<file path="src/rtl/eth_latency_measurer_pkg.sv">
// Shared types and constants for the latency measurer TX path.
// Contents: FSM state enum, header byte offsets, fixed IPv4/Ethernet header
// fields, the packed header layout and byte/word accessors for it.
package eth_latency_measurer_pkg;

    typedef enum logic [1:0] {
        IDLE,
        SUM,
        FOLD,
        SEND
    } state_e;

    localparam int unsigned ETH_HDR_LEN   = 14;
    localparam int unsigned IP_CSUM_OFS   = 24;
    localparam int unsigned ICMP_CSUM_OFS = 36;
    localparam int unsigned PING_ID_OFS   = 40;
    localparam int unsigned HDR_LEN       = 42;
    localparam int unsigned BYTE_IDX_W    = 6;
    localparam int unsigned IDX_W         = 16;
    localparam int unsigned IP_ACC_W      = 20;
    localparam int unsigned ICMP_ACC_W    = 18;
    localparam int unsigned SUM_CYCLES    = 9;

    localparam logic [15:0] ETHERTYPE_IPV4 = 16'h0800;
    localparam logic [15:0] IP_VER_IHL_TOS = 16'h4500;
    localparam logic [15:0] IP_TOTAL_LEN   = 16'h001C;
    localparam logic [15:0] IP_FLAGS       = 16'h4000;
    localparam logic [15:0] IP_TTL_PROTO   = 16'h4001;

    // Header in wire order: first field is the first byte on the wire.
    typedef struct packed {
        logic [47:0] mac_dst;
        logic [47:0] mac_src;
        logic [15:0] ethertype;
        logic [15:0] ver_ihl_tos;
        logic [15:0] total_len;
        logic [15:0] frame_id;
        logic [15:0] flags;
        logic [15:0] ttl_proto;
        logic [15:0] ip_csum;
        logic [31:0] ip_src;
        logic [31:0] ip_dst;
        logic [7:0]  icmp_type;
        logic [7:0]  icmp_code;
        logic [15:0] icmp_csum;
        logic [15:0] log_id;
        logic [15:0] ping_id;
    } hdr_fields_t;

    // Byte view of the header; wire byte i lives at element HDR_LEN-1-i.
    typedef logic [HDR_LEN-1:0][7:0] hdr_bytes_t;

    // Big-endian 16-bit word starting at wire byte ofs.
    function automatic logic [15:0] hdr_word(hdr_bytes_t h, logic [BYTE_IDX_W-1:0] ofs);
        return {h[BYTE_IDX_W'(HDR_LEN - 1) - ofs], h[BYTE_IDX_W'(HDR_LEN - 2) - ofs]};
    endfunction

    // Wire byte idx of the frame; everything past the header is zero padding.
    function automatic logic [7:0] hdr_byte(hdr_bytes_t h, logic [IDX_W-1:0] idx);
        logic [7:0] b;
        b = 8'h00;
        if (idx < IDX_W'(HDR_LEN)) begin
            b = h[BYTE_IDX_W'(IDX_W'(HDR_LEN - 1) - idx)];
        end
        return b;
    endfunction

endpackage

</file>
<file path="src/rtl/eth_latency_measurer_tx_fold.sv">
// Folds a wide one's-complement accumulator into a 16-bit inverted checksum.
// Ports: sum    - raw accumulator (W bits, W > 16)
//        csum_c - combinational ~fold(sum)
module ones_complement_fold #(
    parameter int unsigned W = 20
) (
    input  logic [W-1:0] sum,
    output logic [15:0]  csum_c
);

    logic [16:0] fold1;
    logic [16:0] fold2;

    // Second fold absorbs the carry the first one may produce.
    always_comb begin
        fold1  = 17'(sum[15:0]) + 17'(sum[W-1:16]);
        fold2  = 17'(fold1[15:0]) + 17'(fold1[16]);
        csum_c = ~fold2[15:0];
    end

endmodule

</file>
<file path="src/rtl/eth_latency_measurer_tx.sv">
// Transmit side of the latency measurer: on start, builds one ICMP ping frame
// (Ethernet + IPv4 + ICMP, zero padded to C_FRAME_SIZE) and streams it bytewise.
// Ports: clk, rst (sync, active high); mac_addr_dst/src, ip_addr_src/dst,
//        frame_id, log_id, ping_id - frame config, captured on accepted start;
//        start - trigger; busy - frame in progress; done - end-of-frame pulse;
//        m_axis_* - byte-wide AXI-Stream master.
// Optional: ETH_LATENCY_MEASURER_TX_COUNTER_EN adds tx_count (frames sent).
module eth_latency_measurer_tx
    import eth_latency_measurer_pkg::*;
#(
    parameter int unsigned C_MODE       = 0,
    parameter int unsigned C_FRAME_SIZE = 60
) (
    input  logic        clk,
    input  logic        rst,
    input  logic [47:0] mac_addr_dst,
    input  logic [47:0] mac_addr_src,
    input  logic [31:0] ip_addr_src,
    input  logic [31:0] ip_addr_dst,
    input  logic [15:0] frame_id,
    input  logic [15:0] log_id,
    input  logic [15:0] ping_id,
    input  logic        start,
    output logic        busy,
    output logic        done,
    output logic [7:0]  m_axis_tdata,
    output logic        m_axis_tlast,
    output logic        m_axis_tvalid,
    input  logic        m_axis_tready
`ifdef ETH_LATENCY_MEASURER_TX_COUNTER_EN
    ,
    output logic [31:0] tx_count
`endif
);

    localparam logic [7:0]       ICMP_TYPE = (C_MODE == 0) ? 8'h08 : 8'h00;
    localparam logic [IDX_W-1:0] LAST_IDX  = IDX_W'(C_FRAME_SIZE - 1);
    localparam logic [3:0]       SUM_LAST  = 4'(SUM_CYCLES - 1);

    state_e                  state_q, state_d;
    hdr_bytes_t              hdr_q, hdr_d;
    logic [IP_ACC_W-1:0]     ip_acc_q, ip_acc_d;
    logic [ICMP_ACC_W-1:0]   icmp_acc_q, icmp_acc_d;
    logic [3:0]              sum_idx_q, sum_idx_d;
    logic [IDX_W-1:0]        byte_idx_q, byte_idx_d;
    logic                    busy_q, busy_d;
    logic                    done_q, done_d;
    logic                    tvalid_q, tvalid_d;
    logic                    tlast_q, tlast_d;
    logic [7:0]              tdata_q, tdata_d;

    hdr_fields_t             cap;
    logic [BYTE_IDX_W-1:0]   ip_ofs;
    logic [BYTE_IDX_W-1:0]   icmp_ofs;
    logic [15:0]             ip_csum_c;
    logic [15:0]             icmp_csum_c;
    logic [IDX_W-1:0]        byte_nxt;

    // Header image of the live config inputs; checksums start at zero.
    always_comb begin
        cap.mac_dst     = mac_addr_dst;
        cap.mac_src     = mac_addr_src;
        cap.ethertype   = ETHERTYPE_IPV4;
        cap.ver_ihl_tos = IP_VER_IHL_TOS;
        cap.total_len   = IP_TOTAL_LEN;
        cap.frame_id    = frame_id;
        cap.flags       = IP_FLAGS;
        cap.ttl_proto   = IP_TTL_PROTO;
        cap.ip_csum     = 16'h0000;
        cap.ip_src      = ip_addr_src;
        cap.ip_dst      = ip_addr_dst;
        cap.icmp_type   = ICMP_TYPE;
        cap.icmp_code   = 8'h00;
        cap.icmp_csum   = 16'h0000;
        cap.log_id      = log_id;
        cap.ping_id     = ping_id;
    end

    // Word k of each checksum, skipping the checksum field itself.
    always_comb begin
        ip_ofs = BYTE_IDX_W'(ETH_HDR_LEN) + BYTE_IDX_W'({sum_idx_q, 1'b0});
        if (ip_ofs >= BYTE_IDX_W'(IP_CSUM_OFS)) begin
            ip_ofs = ip_ofs + BYTE_IDX_W'(2);
        end
        case (sum_idx_q)
            4'd0:    icmp_ofs = BYTE_IDX_W'(ICMP_CSUM_OFS - 2);
            4'd1:    icmp_ofs = BYTE_IDX_W'(PING_ID_OFS - 2);
            default: icmp_ofs = BYTE_IDX_W'(PING_ID_OFS);
        endcase
    end

    ones_complement_fold #(.W(IP_ACC_W)) u_ip_fold (
        .sum    (ip_acc_q),
        .csum_c (ip_csum_c)
    );

    ones_complement_fold #(.W(ICMP_ACC_W)) u_icmp_fold (
        .sum    (icmp_acc_q),
        .csum_c (icmp_csum_c)
    );

    assign byte_nxt = byte_idx_q + IDX_W'(1);

    // Next-state and registered-output logic.
    always_comb begin
        state_d    = state_q;
        hdr_d      = hdr_q;
        ip_acc_d   = ip_acc_q;
        icmp_acc_d = icmp_acc_q;
        sum_idx_d  = sum_idx_q;
        byte_idx_d = byte_idx_q;
        busy_d     = busy_q;
        done_d     = 1'b0;
        tvalid_d   = tvalid_q;
        tlast_d    = tlast_q;
        tdata_d    = tdata_q;

        case (state_q)
            IDLE: begin
                // busy_q is still set in the done cycle, which blocks a start there.
                busy_d = 1'b0;
                if (start && !busy_q) begin
                    hdr_d      = hdr_bytes_t'(cap);
                    ip_acc_d   = '0;
                    icmp_acc_d = '0;
                    sum_idx_d  = '0;
                    busy_d     = 1'b1;
                    state_d    = SUM;
                end
            end
            SUM: begin
                ip_acc_d = ip_acc_q + IP_ACC_W'(hdr_word(hdr_q, ip_ofs));
                if (sum_idx_q < 4'd3) begin
                    icmp_acc_d = icmp_acc_q + ICMP_ACC_W'(hdr_word(hdr_q, icmp_ofs));
                end
                if (sum_idx_q == SUM_LAST) begin
                    state_d = FOLD;
                end else begin
                    sum_idx_d = sum_idx_q + 4'd1;
                end
            end
            FOLD: begin
                hdr_d[BYTE_IDX_W'(HDR_LEN - 1 - IP_CSUM_OFS)]   = ip_csum_c[15:8];
                hdr_d[BYTE_IDX_W'(HDR_LEN - 2 - IP_CSUM_OFS)]   = ip_csum_c[7:0];
                hdr_d[BYTE_IDX_W'(HDR_LEN - 1 - ICMP_CSUM_OFS)] = icmp_csum_c[15:8];
                hdr_d[BYTE_IDX_W'(HDR_LEN - 2 - ICMP_CSUM_OFS)] = icmp_csum_c[7:0];
                byte_idx_d = '0;
                tvalid_d   = 1'b1;
                tdata_d    = hdr_byte(hdr_q, '0);
                tlast_d    = 1'b0;
                state_d    = SEND;
            end
            SEND: begin
                if (tvalid_q && m_axis_tready) begin
                    if (tlast_q) begin
                        tvalid_d = 1'b0;
                        tlast_d  = 1'b0;
                        tdata_d  = 8'h00;
                        done_d   = 1'b1;
                        state_d  = IDLE;
                    end else begin
                        byte_idx_d = byte_nxt;
                        tdata_d    = hdr_byte(hdr_q, byte_nxt);
                        tlast_d    = (byte_nxt == LAST_IDX);
                    end
                end
            end
            default: state_d = IDLE;
        endcase
    end

    // State register.
    always_ff @(posedge clk) begin
        if (rst) begin
            state_q    <= IDLE;
            hdr_q      <= '0;
            ip_acc_q   <= '0;
            icmp_acc_q <= '0;
            sum_idx_q  <= '0;
            byte_idx_q <= '0;
            busy_q     <= 1'b0;
            done_q     <= 1'b0;
            tvalid_q   <= 1'b0;
            tlast_q    <= 1'b0;
            tdata_q    <= 8'h00;
        end else begin
            state_q    <= state_d;
            hdr_q      <= hdr_d;
            ip_acc_q   <= ip_acc_d;
            icmp_acc_q <= icmp_acc_d;
            sum_idx_q  <= sum_idx_d;
            byte_idx_q <= byte_idx_d;
            busy_q     <= busy_d;
            done_q     <= done_d;
            tvalid_q   <= tvalid_d;
            tlast_q    <= tlast_d;
            tdata_q    <= tdata_d;
        end
    end

    assign busy          = busy_q;
    assign done          = done_q;
    assign m_axis_tdata  = tdata_q;
    assign m_axis_tlast  = tlast_q;
    assign m_axis_tvalid = tvalid_q;

`ifdef ETH_LATENCY_MEASURER_TX_COUNTER_EN
    logic [31:0] tx_count_q, tx_count_d;

    // Frames completed since reset; wraps naturally.
    always_comb begin
        tx_count_d = tx_count_q;
        if (done_q) begin
            tx_count_d = tx_count_q + 32'd1;
        end
    end

    always_ff @(posedge clk) begin
        if (rst) begin
            tx_count_q <= '0;
        end else begin
            tx_count_q <= tx_count_d;
        end
    end

    assign tx_count = tx_count_q;
`endif

endmodule

</file>
<file path="config.mk">
export PLATFORM = asap7
export DESIGN_NAME = eth_latency_measurer_tx
export DESIGN_NICKNAME = d
export VERILOG_FILES = /design/src/rtl/eth_latency_measurer_pkg.sv /design/src/rtl/eth_latency_measurer_tx_fold.sv /design/src/rtl/eth_latency_measurer_tx.sv
export SDC_FILE = /design/constraint.sdc
export NUM_CORES = 1
export LEC_CHECK = 0
export ABC_CLOCK_PERIOD_IN_PS = 2220
export BUFFER_PORTS_ARGS = -buffer_cell BUFx2_ASAP7_75t_R
export CORE_ASPECT_RATIO = 1.1
export CORE_MARGIN = 1
export CORE_UTILIZATION = 60
export CORNER = TC
export DETAILED_ROUTE_END_ITERATION = 16
export GPL_ROUTABILITY_DRIVEN = 0
export PLACE_DENSITY = 0.92
export RECOVER_POWER = 100
export SLEW_MARGIN = 20
export SYNTH_ARGS = -nofsm -noshare
export SYNTH_HDL_FRONTEND = slang
export SYNTH_SLANG_ARGS = --single-unit
export TNS_END_PERCENT = 50
</file>
<file path="constraint.sdc">
# times in ps, capacitances in fF
create_clock -name clk -period 2220 [get_ports clk]
set_input_delay 444 -clock clk [delete_from_list [all_inputs] [get_ports clk]]
set_output_delay 444 -clock clk [all_outputs]
set_load 3 [all_outputs]
</file>
==> results of run 1 <==
==> kinds of logic (layout without fill, tap and decap cells) <==
group	Yosys count	in the layout	share of synthesized area
compound gates	864	864	0.3348
xor+xnor	67	67	0.03592
fa+ha+maj	30	30	0.01484
buf+inv	407	469	0.08064
flops	313	313	0.3047
simple gates	770	770	0.2291
==> worst paths after layout <==
path	start	endpoint	slack (ps)	cells past startpoint
max	rst	hdr_q[127]$_SDFFE_PP0P_	1173	5
min reg2reg	m_axis_tdata[3]$_SDFFE_PP0P_	m_axis_tdata[3]$_SDFFE_PP0P_	60	1
max reg2reg	sum_idx_q[2]$_SDFFE_PP0P_	icmp_acc_q[15]$_SDFFE_PP0P_	1363	22
min	m_axis_tdata[3]$_SDFFE_PP0P_	m_axis_tdata[3]$_SDFFE_PP0P_	60	1
==> area by class of cell <==
type | instances | share of cell area
Inverter | 192 | 0.02650
Tap cell | 172 | 0.01582
Multi-Input combinational cell | 1731 | 0.5808
Sequential cell | 313 | 0.2882
Timing Repair Buffer | 246 | 0.06132
Clock inverter | 9 | 0.006072
Clock buffer | 22 | 0.02135
==> cell usage in the layout (no fill, tap or decap), drive strengths merged, types with 46 or more instances in the layout <==
cell,count
AO21,151
AND3,56
DFFHQN,313
AND2,73
OA21,113
XNOR2,47
NAND2,269
OR2,133
BUF,268
INV,197
OR3,123
OAI22,54
OAI21,46
NOR2,72
AOI21,47
OA211,336
==> layer usage <==
metal / track usage / share of wire / vias up
M1: - / - / 8784
M2: 0.3502 / 0.31 / 12800
M3: 0.3038 / 0.47 / 2579
M4: 0.04865 / 0.17 / 364
M5: 0.05143 / 0.055 / 14
M6: 0.001933 / 0.0021 / 6
M7: 0.002363 / 0.0016 / -
==> sequential cells by signal, indices dropped and copies added, names as in the netlist <==
| register | count |
|---|---|
| state_q | 2 |
| m_axis_tvalid | 1 |
| m_axis_tdata | 8 |
| hdr_q | 241 |
| m_axis_tlast | 1 |
| done | 1 |
| icmp_acc_q | 18 |
| sum_idx_q | 4 |
| byte_idx_q | 16 |
| ip_acc_q | 20 |
| busy | 1 |
==> cells in the mapped netlist, drive strengths merged (54+ instances only) <==
master,n
BUF,215
INV,192
OR3,123
AND3,56
DFFHQN,313
NAND2,269
OR2,133
OA21,113
OA211,336
NOR2,72
AND2,73
AO21,151
OAI22,54
==> power breakdown <==
part	internal, mW	total [mW]	switching, mW
combinational	0.0805	0.162	0.0813
clock	0.0687	0.135	0.0661
sequential	0.204	0.228	0.0237
==> stage by stage <==
stage          power, mW  instance area (µm²)  hold slack (ps)
6_report          0.5244                316.9            60.13
5_1_grt           0.5340                316.9            62.78
4_1_cts           0.5193                315.6            59.98
3_5_place_dp      0.3902                306.9            59.52
3_3_place_gp      0.3872                306.9            61.11
2_1_floorplan     0.3654                299.6            56.38
==> summary.md, run 1 <==
| Metric | Value |
|---|---|
| Fin cells | `2,685` |
| Setup violators final | `0` |
| Hold Vio Cnt, Final | `0` |
| Buf+Inv Stages, Crit Path | `4` |
| Vias in the first global route | `21.60k` |
| Minimum clock period | `1047 ps` |
| Setup WS pre-CTS | `1361 ps` |
| Clock transition at path regs | `between 15 and 20 ps` |
| All-Layer GR Usage | `0.1546` |
| Syn Area/Cell | `roughly 0.12 µm²` |
| Cell count after synthesis | `about 2.5k` |
| Drt drc | `0` |
| Die area | `around 590 µm²` |
| Synthesized area | `299.6 µm²` |
| Fraction of registers with async set/reset | `0` |
| IO buf count | `223` |
| # rows | `86` |
| Top post-synthesis cells by area | `DFFHQNx1, OA211x2, NAND2x1` |
| WL M4 | `1311 µm` |
| Crit path DAT | `1120 ps` |
| Startpoint Class | `input port` |
| Relative slew margins | `-1.152` |
| Clock tree root driver cell | `BUFx8` |
| TNS Setup | `0 ps` |
| Top_reg_cell synth | `DFFHQNx1` |
| Fin. max-slew vios | `around 150` |
| Post-CTS setup buffer count | `0` |
| RSZ-0062 raised after global routing | `no` |
| # diodes | `0` |
| DR vias | `around 25k` |
| Cell Chain, Critical Path | `BUFx2 -> INVx1 -> BUFx2 -> BUFx2 -> OA211x2` |
| Placed cells | `2,647` |
| Area Overhead vs Synth | `5.797%` |
| Max IR drop VDD | `739.1 µV` |
| Largest net degree at the start of global routing | `193` |
| DRT Pass-1 Iters | `6` |
| Ports | `~220` |
| Post-CTS sizing | `0` |
| Final Util | `0.6415` |
| Critical Path RT | `2294 ps` |
| Final WS setup | `between 1000 and 1500 ps` |
| Pleak | `306.1 nW` |
| Mapped Nets | `between 2k and 3k` |
| Period utilization | `0.4715` |
| CTS tree | `built` |
| Core area | `about 490 µm²` |
| DR vias/cell | `9.142` |
| Critical path's top delay family | `buffers and inverters` |
| Die X | `23.30 µm` |
| Global-route wire length before repair | `11,720 µm` |
| Initial drt markers | `around 900` |
| Fraction of layout cells with a size suffix above 1 | `0.4210` |
| #FFs+latches synth | `around 310` |
| WL M3 | `3707 µm` |
| CP Capture Type | `flip-flop` |
| CTS Buffer Depth | `3` |
| Num Clock Sinks | `313` |
| Initial Util | `0.6064` |
| Skew-Pair Late Insertion Delay | `96 ps` |
| Drt total wl | `around 7900 µm` |
| Status | `complete, but fails checks` |
| Reg area | `about 90 µm²` |
| # fillers | `~2.3k` |
| Synthesis Warnings | `1` |
| M2 wire length | `2440 µm` |
| Critical path type | `in -> reg` |
| Seq/Total Area, Yosys | `0.3047` |
| Largest stage delay, worst path | `229 ps` |
| Area occupied by multi-input gates | `184.1 µm²` |
| Nets | `2,721` |
| Hold buffers post-CTS | `0` |
| Cell taking the most area after synthesis | `DFFHQNx1` |
| Wire length per cell | `approximately 3.0 µm` |
| Measured slew at the worst slew-check pin | `688.5 ps` |
| Yosys cell types | `42` |
| Most frequent CP cell | `BUFx2` |
| Fin Clk Skew | `11.40 ps` |
| PwrDens | `about 1700 nW/µm²` |
| Failing checks | `max-capacitance violations, max-slew violations` |
| FMAX | `0.9553 GHz` |
| Min-Delay Path Class | `reg -> reg` |
| GRT overflow | `0` |
| CTS buffer count | `18` |
| Area share of the largest cell type after synthesis | `0.3047` |
| CP Max Fanout | `110` |
| DP HPWL | `approximately 5700 µm` |
| Max-Cap Viols | `1` |
| CTS H-tree lvls | `1` |
| CP max-delay cell | `INVx1` |
| Antenna-violating nets left | `0` |
| Die Ht | `about 25 µm` |
No activity file was read; power rests on OpenSTA's default activity.
==> run 2, diff against run 1 <==
ABC_CLOCK_PERIOD_IN_PS = 1095   (was 2220)
clock period = 1095 ps   (was 2220 ps; I/O delays follow)
==> run 2 against run 1 <==
  * The flow still finishes with violations (max-capacitance violations, max-slew violations)
  * Hold slack improved by 2.8 ps
  * Critical endpoint is now ip_acc_q[19]$_SDFFE_PP0P_
  * Largest power group unchanged
  * Design area decreased by 0.19%
  * Global-route usage hardly changed
  * Utilization shrank 0.12 points
  * Combinational power up 100%
  * Count of clock-buffer cells in the layout is 4 higher
  * Register-to-register slack worse by 1200 ps
==> summary.md, run 2 (same netlist as run 1, synthesis figures left out) <==
| Metric | Value |
|---|---|
| Seq pwr share | `0.438` |
| DP HPWL | `around 5800 µm` |
| R2r worst-path depth | `14` |
| Area occupied by multi-input gates | `184.1 µm²` |
| Num Clock Sinks | `approximately 310` |
| Cell Chain, Critical Path | `BUFx2 -> NOR2x1 -> OAI21x1 -> NAND2x1 -> AO221x1 -> AO32x1 -> OAI22x1 -> XNOR2x2 -> OR3x1 -> OA211x2 -> AO221x1 -> NOR2x1 -> AO31x2 -> OA31x2` |
| Min-Delay Path Class | `reg -> reg` |
| Biggest regs | `hdr_q: 241 flops, ip_acc_q: 20 flops, icmp_acc_q: 18 flops` |
| Setup violators final | `0` |
| Hold endpoint | `m_axis_tdata[2]$_SDFFE_PP0P_` |
| PwrDens | `about 3400 nW/µm²` |
| Ports | `approximately 220` |
| Relative slew margins | `-0.5893` |
| CTS tree | `built` |
| Drt drc | `0` |
| Die Ht | `25.43 µm` |
| Fraction of layout cells with a size suffix above 1 | `0.4198` |
| Wire length per cell | `2.954 µm` |
| Pleak | `approximately 300 nW` |
| Fin Clk Skew | `10.48 ps` |
| Top reg by flops | `hdr_q` |
| # fillers | `around 2.4k` |
| Max IR drop VDD | `1784 µV` |
| DR vias | `24.42k` |
| CP max-delay cell | `BUFx2` |
| # diodes | `0` |
| Status | `complete, but fails checks` |
| Die X | `23.30 µm` |
| FMAX | `about 1.1 GHz` |
| Critical path type | `reg -> reg` |
| IO buf count | `223` |
| DR vias/cell | `between 9 and 10` |
| Most frequent cells in the layout | `OA211x2, DFFHQNx1, NAND2x1` |
| DRT Pass-1 Iters | `5` |
| All-Layer GR Usage | `0.1548` |
| Power share of the clock group | `0.255` |
| CTS Buffer Depth | `3` |
| Failing checks | `max-capacitance violations, max-slew violations` |
| Reg area | `91.27 µm²` |
| # rows | `86` |
| Antenna-violating nets left | `0` |
| R2r setup slk | `208 ps` |
| Drt total wl | `~7900 µm` |
| Core area | `494.0 µm²` |
| Hold buffers post-CTS | `0` |
| Comb pwr share | `0.307` |
| RSZ-0062 raised after global routing | `no` |
| Period utilization | `0.8101` |
| Initial drt markers | `1,004` |
| CP Capture Type | `flip-flop` |
| Post-CTS sizing | `0` |
| Clock tree root driver cell | `BUFx8` |
| P_int | `0.7165 mW` |
| Minimum clock period | `around 900 ps` |
| RR Endpoint | `ip_acc_q[19]$_SDFFE_PP0P_` |
| Fin. max-slew vios | `306` |
| Measured slew at the worst slew-check pin | `508.6 ps` |
| Hold Crit Start | `m_axis_tdata[2]$_SDFFE_PP0P_` |
| RR Startpoint | `sum_idx_q[1]$_SDFFE_PP0P_` |
| Post-CTS setup buffer count | `0` |
| Max FFs per register | `~240` |
| Area Overhead vs Synth | `5.597%` |
| Skew-Pair Late Insertion Delay | `94 ps` |
| Initial Util | `0.6064` |
| Nets | `2,718` |
| Crit path DAT | `963 ps` |
| Psw | `0.3447 mW` |
| Startpoint Class | `flip-flop` |
| CTS H-tree lvls | `1` |
| Global-route wire length before repair | `11,730 µm` |
| Final WS setup | `roughly 210 ps` |
| CP Max Fanout | `74` |
| Die area | `592.7 µm²` |
| Setup WS pre-CTS | `roughly 320 ps` |
| Sw Ratio | `0.3247` |
| Clock transition at path regs | `23 ps` |
| Vias in the first global route | `21.57k` |
| CTS buffer count | `18` |
| Max-Cap Viols | `1` |
| Critical Path RT | `1171 ps` |
| Largest net degree at the start of global routing | `~150` |
| Worst hold path depth | `1` |
| TNS Setup | `0 ps` |
| Hold Vio Cnt, Final | `0` |
| GRT overflow | `0` |
| Largest stage delay, worst path | `148 ps` |
| Leading cell type in the layout, fill and taps excluded | `OA211x2` |
[run 2: changes by cell type in the layout (fill, tap and decap cells not counted), moves of 2 or more]
cell	delta
BUFx24	-2
BUFx4f	+2
BUFx6f	+2
DFFHQNx1	+3
DFFHQNx2	-2
INVx5	-3
[run 2: critical path, delay by kind of cell, from the launching register on]
| family | cells | cell delay (ps) |
|---|---|---|
| compound gates | 8 | 317 |
| xor+xnor | 1 | 50 |
| buf+inv | 1 | 148 |
| flops | 1 | 82 |
| simple gates | 4 | 249 |
[run 2: per-stage QoR]
step	hold WS, ps	instances	area (µm²)	util	power [mW]
floorplan	56.38	2451	299.6	-	0.7406
global placement	62.70	2648	307.0	0.6214	0.7873
detailed placement	62.18	2648	307.0	0.6214	0.7924
CTS	62.83	2680	315.6	0.6389	1.052
global route	64.31	2683	316.3	0.6403	1.080
finish	62.98	2683	316.3	0.6403	1.061
[run 2: routing by layer]
layer / up-vias / GRT usage / wire [µm] / part of all wire
M1: 8779 / - / - / -
M2: 12680 / 0.3543 / 2478 / 0.31
M3: 2574 / 0.3015 / 3711 / 0.47
M4: 366 / 0.04845 / 1277 / 0.16
M5: 18 / 0.05353 / 436 / 0.055
M6: 2 / 0.0001074 / 16 / 0.0020
M7: - / 0.0009454 / 5 / 0.00063
[run 2: power by group through the flow]
stage	sequential [mW]	clock, mW	combinational [mW]
CTS	0.465	0.269	0.318
global placement	0.476	0	0.312
finish	0.465	0.271	0.326
detailed placement	0.476	0	0.316
global route	0.466	0.278	0.335
floorplan	0.459	0	0.282
[run 2: area by class of cell]
class,count,share of cell area
Multi-Input combinational cell,1731,0.5821
Sequential cell,313,0.2885
Timing Repair Buffer,243,0.05959
Inverter,192,0.02655
Clock buffer,26,0.02226
Tap cell,172,0.01585
Clock inverter,6,0.005162
[run 2: worst max-delay path by stage]
stage,from,to,slack (ps),cells past startpoint
floorplan,sum_idx_q[0]$_SDFFE_PP0P_,icmp_acc_q[17]$_SDFFE_PP0P_,301,25
global placement,sum_idx_q[3]$_SDFFE_PP0P_,icmp_acc_q[15]$_SDFFE_PP0P_,338,21
detailed placement,sum_idx_q[1]$_SDFFE_PP0P_,ip_acc_q[19]$_SDFFE_PP0P_,325,14
CTS,sum_idx_q[1]$_SDFFE_PP0P_,ip_acc_q[19]$_SDFFE_PP0P_,321,14
global route,sum_idx_q[1]$_SDFFE_PP0P_,ip_acc_q[19]$_SDFFE_PP0P_,197,14
finish,sum_idx_q[1]$_SDFFE_PP0P_,ip_acc_q[19]$_SDFFE_PP0P_,208,14
==> run 3, diff against run 2 <==
ABC_CLOCK_PERIOD_IN_PS = 890   (was 1095)
clock period = 890 ps   (was 1095 ps; I/O delays follow)
==> run 3 against run 2 <==
  * The run still ends with max-capacitance violations, max-slew violations unresolved
  * Clock power is 21% higher
  * Design area is 0.30% lower
  * Die area stayed put
  * Critical path type unchanged
  * Non-clock buffer count is 3 higher
  * Fmax is 8.5% higher
  * Critical endpoint unchanged
  * Critical path depth is 1 higher
==> summary.md, run 3 (same netlist as run 1, synthesis figures left out) <==
| Metric | Value |
|---|---|
| Status | `complete, but fails checks` |
| Failing checks | `max-capacitance violations, max-slew violations` |
| Skew-Pair Late Insertion Delay | `around 94 ps` |
| Post-CTS sizing | `0` |
| Biggest regs | `hdr_q: 241 flops, ip_acc_q: 20 flops, icmp_acc_q: 18 flops` |
| Hold Crit Start | `m_axis_tdata[3]$_SDFFE_PP0P_` |
| Post-route cell area | `315.4 µm²` |
| Crit path capture | `ip_acc_q[19]$_SDFFE_PP0P_` |
| Comb pwr share | `0.311` |
| P_int | `around 0.88 mW` |
| Critical path type | `reg -> reg` |
| # diodes | `0` |
| Drt total wl | `about 7900 µm` |
| Leading cell type in the layout, fill and taps excluded | `OA211x2` |
| Global-route wire length before repair | `11,670 µm` |
| Max-Cap Viols | `1` |
| Buf+Inv Stages, Crit Path | `3` |
| Num Clock Sinks | `approximately 310` |
| CTS H-tree lvls | `1` |
| IO buf count | `223` |
| M3 Use GR | `0.2941` |
| Measured slew at the worst slew-check pin | `502.6 ps` |
| Fraction of layout cells with a size suffix above 1 | `0.4216` |
| Placed cells | `2,652` |
| Hold buffers post-CTS | `0` |
| Largest stage delay, worst path | `140 ps` |
| Initial drt markers | `951` |
| FMAX | `1.224 GHz` |
| Core area | `approximately 490 µm²` |
| DP HPWL | `5818 µm` |
| Die area | `just under 600 µm²` |
| CTS tree | `built` |
| Drt drc | `0` |
| RSZ-0062 raised after global routing | `no` |
| Power share of the clock group | `0.251` |
| DR vias/cell | `roughly 9.0` |
| Min-Delay Path Class | `reg -> reg` |
| Most frequent cells in the layout | `OA211x2, DFFHQNx1, NAND2x1` |
| R2r setup slk | `73 ps` |
| Fin cells | `2,686` |
| Setup violators final | `0` |
| Max FFs per register | `241` |
| GRT busiest layer | `M2` |
| Critical path's top delay family | `simple AND/OR/NAND/NOR gates` |
| Pleak | `302.9 nW` |
| Wire length per cell | `2.927 µm` |
| Period utilization | `0.9182` |
| Fin Clk Skew | `10.23 ps` |
| RR Endpoint | `ip_acc_q[19]$_SDFFE_PP0P_` |
| DRT Pass-1 Iters | `6` |
| Nets | `2,721` |
| Psw | `0.4171 mW` |
| All-Layer GR Usage | `0.1537` |
| DR vias | `24.25k` |
| Startpoint Class | `flip-flop` |
| M4 usage | `0.05030` |
| CTS buffer count | `18` |
| Critical Path RT | `around 970 ps` |
| PwrDens | `4128 nW/µm²` |
| Worst Setup SP | `sum_idx_q[0]$_SDFFE_PP0P_` |
| Largest net degree at the start of global routing | `141` |
| CTS Buffer Depth | `3` |
| Post-place instance area | `307.4 µm²` |
| CP Max Fanout | `78` |
| Minimum clock period | `817.2 ps` |
| TNS Setup | `0 ps` |
| # rows | `between 80 and 90` |
| Cell Chain, Critical Path | `BUFx2 -> INVx1 -> BUFx3 -> OR3x1 -> NAND2x1 -> AO221x1 -> AO32x1 -> AND3x1 -> NOR2x1 -> AND3x1 -> NAND3x1 -> AND4x1 -> NOR2x1 -> AOI21x1 -> OA31x2` |
| Hold slack | `59.56 ps` |
| Die Ht | `~25 µm` |
| Clock tree root driver cell | `BUFx8` |
| Clock transition at path regs | `between 15 and 20 ps` |
| Relative slew margins | `-0.5707` |
| Hold Vio Cnt, Final | `0` |
| GRT overflow | `0` |
| Crit path DAT | `roughly 890 ps` |
| Fin. max-slew vios | `369` |
| Post-CTS setup buffer count | `0` |
| Top reg by flops | `hdr_q` |
| CP max-delay cell | `BUFx2` |
| Sw Ratio | `0.3204` |
| Antenna-violating nets left | `0` |
| Die X | `23.30 µm` |
| Area Overhead vs Synth | `5.276%` |
| Levels on crit path | `15` |
| Vias in the first global route | `about 21k` |
| R2r worst-path depth | `15` |
| Initial Util | `0.6064` |
| Seq pwr share | `0.437` |
| Worst hold path depth | `1` |
| RR Startpoint | `sum_idx_q[0]$_SDFFE_PP0P_` |
| GRT M2 Usage | `0.3512` |
| CP Capture Type | `flip-flop` |
| Max IR drop VDD | `1796 µV` |
| Ports | `about 220` |
[run 3: cell count changes in the layout (fill, tap and decap cells not counted), moves of 2 or more]
cell      previous run  this run
INVx5                1         3
DFFHQNx1           313       310
BUFx3                9        13
DFFHQNx2             0         2
BUFx2              230       234
BUFx4f               3         0
[run 3: per-layer routing]
layer | vias up | routed length (µm)
M1 | 8785 | -
M2 | 12670 | 2434
M3 | 2401 | 3660
M4 | 384 | 1293
M5 | 7 | 468
M6 | 2 | 3
M7 | - | 2
[run 3: stage by stage]
| stage | power, mW | worst slack (ps) | utilization |
|---|---|---|---|
| 6_report | 1.302 | 72.81 | 0.6384 |
| 5_1_grt | 1.326 | 56.83 | 0.6384 |
| 4_1_cts | 1.288 | 136.0 | 0.6383 |
| 3_5_place_dp | 0.9736 | 135.6 | 0.6222 |
| 3_3_place_gp | 0.9678 | 150.6 | 0.6222 |
| 2_1_floorplan | 0.9111 | 95.67 | - |
[run 3: how the worst min path moves through the flow]
stage	end	slack [ps]
6_report	m_axis_tdata[3]$_SDFFE_PP0P_	60
2_1_floorplan	m_axis_tdata[0]$_SDFFE_PP0P_	56
3_5_place_dp	m_axis_tdata[0]$_SDFFE_PP0P_	60
4_1_cts	m_axis_tdata[0]$_SDFFE_PP0P_	60
3_3_place_gp	m_axis_tdata[3]$_SDFFE_PP0P_	60
5_1_grt	m_axis_tdata[0]$_SDFFE_PP0P_	62
[run 3: area by class of cell]
class	instances	area [µm²]
clock buffer	26	7.042
clock inverter	6	0.9040
fill	2364	178.6
inverter	192	8.398
multi-input combinational	1731	184.1
sequential	313	91.33
tap	172	5.016
timing repair buffer	246	18.56
[run 3: power groups by stage]
stage / combinational (mW) / sequential [mW] / clock, mW
2_1_floorplan: 0.347 / 0.564 / 0
3_3_place_gp: 0.385 / 0.582 / 0
3_5_place_dp: 0.391 / 0.583 / 0
4_1_cts: 0.393 / 0.569 / 0.326
5_1_grt: 0.418 / 0.571 / 0.337
6_report: 0.405 / 0.569 / 0.327
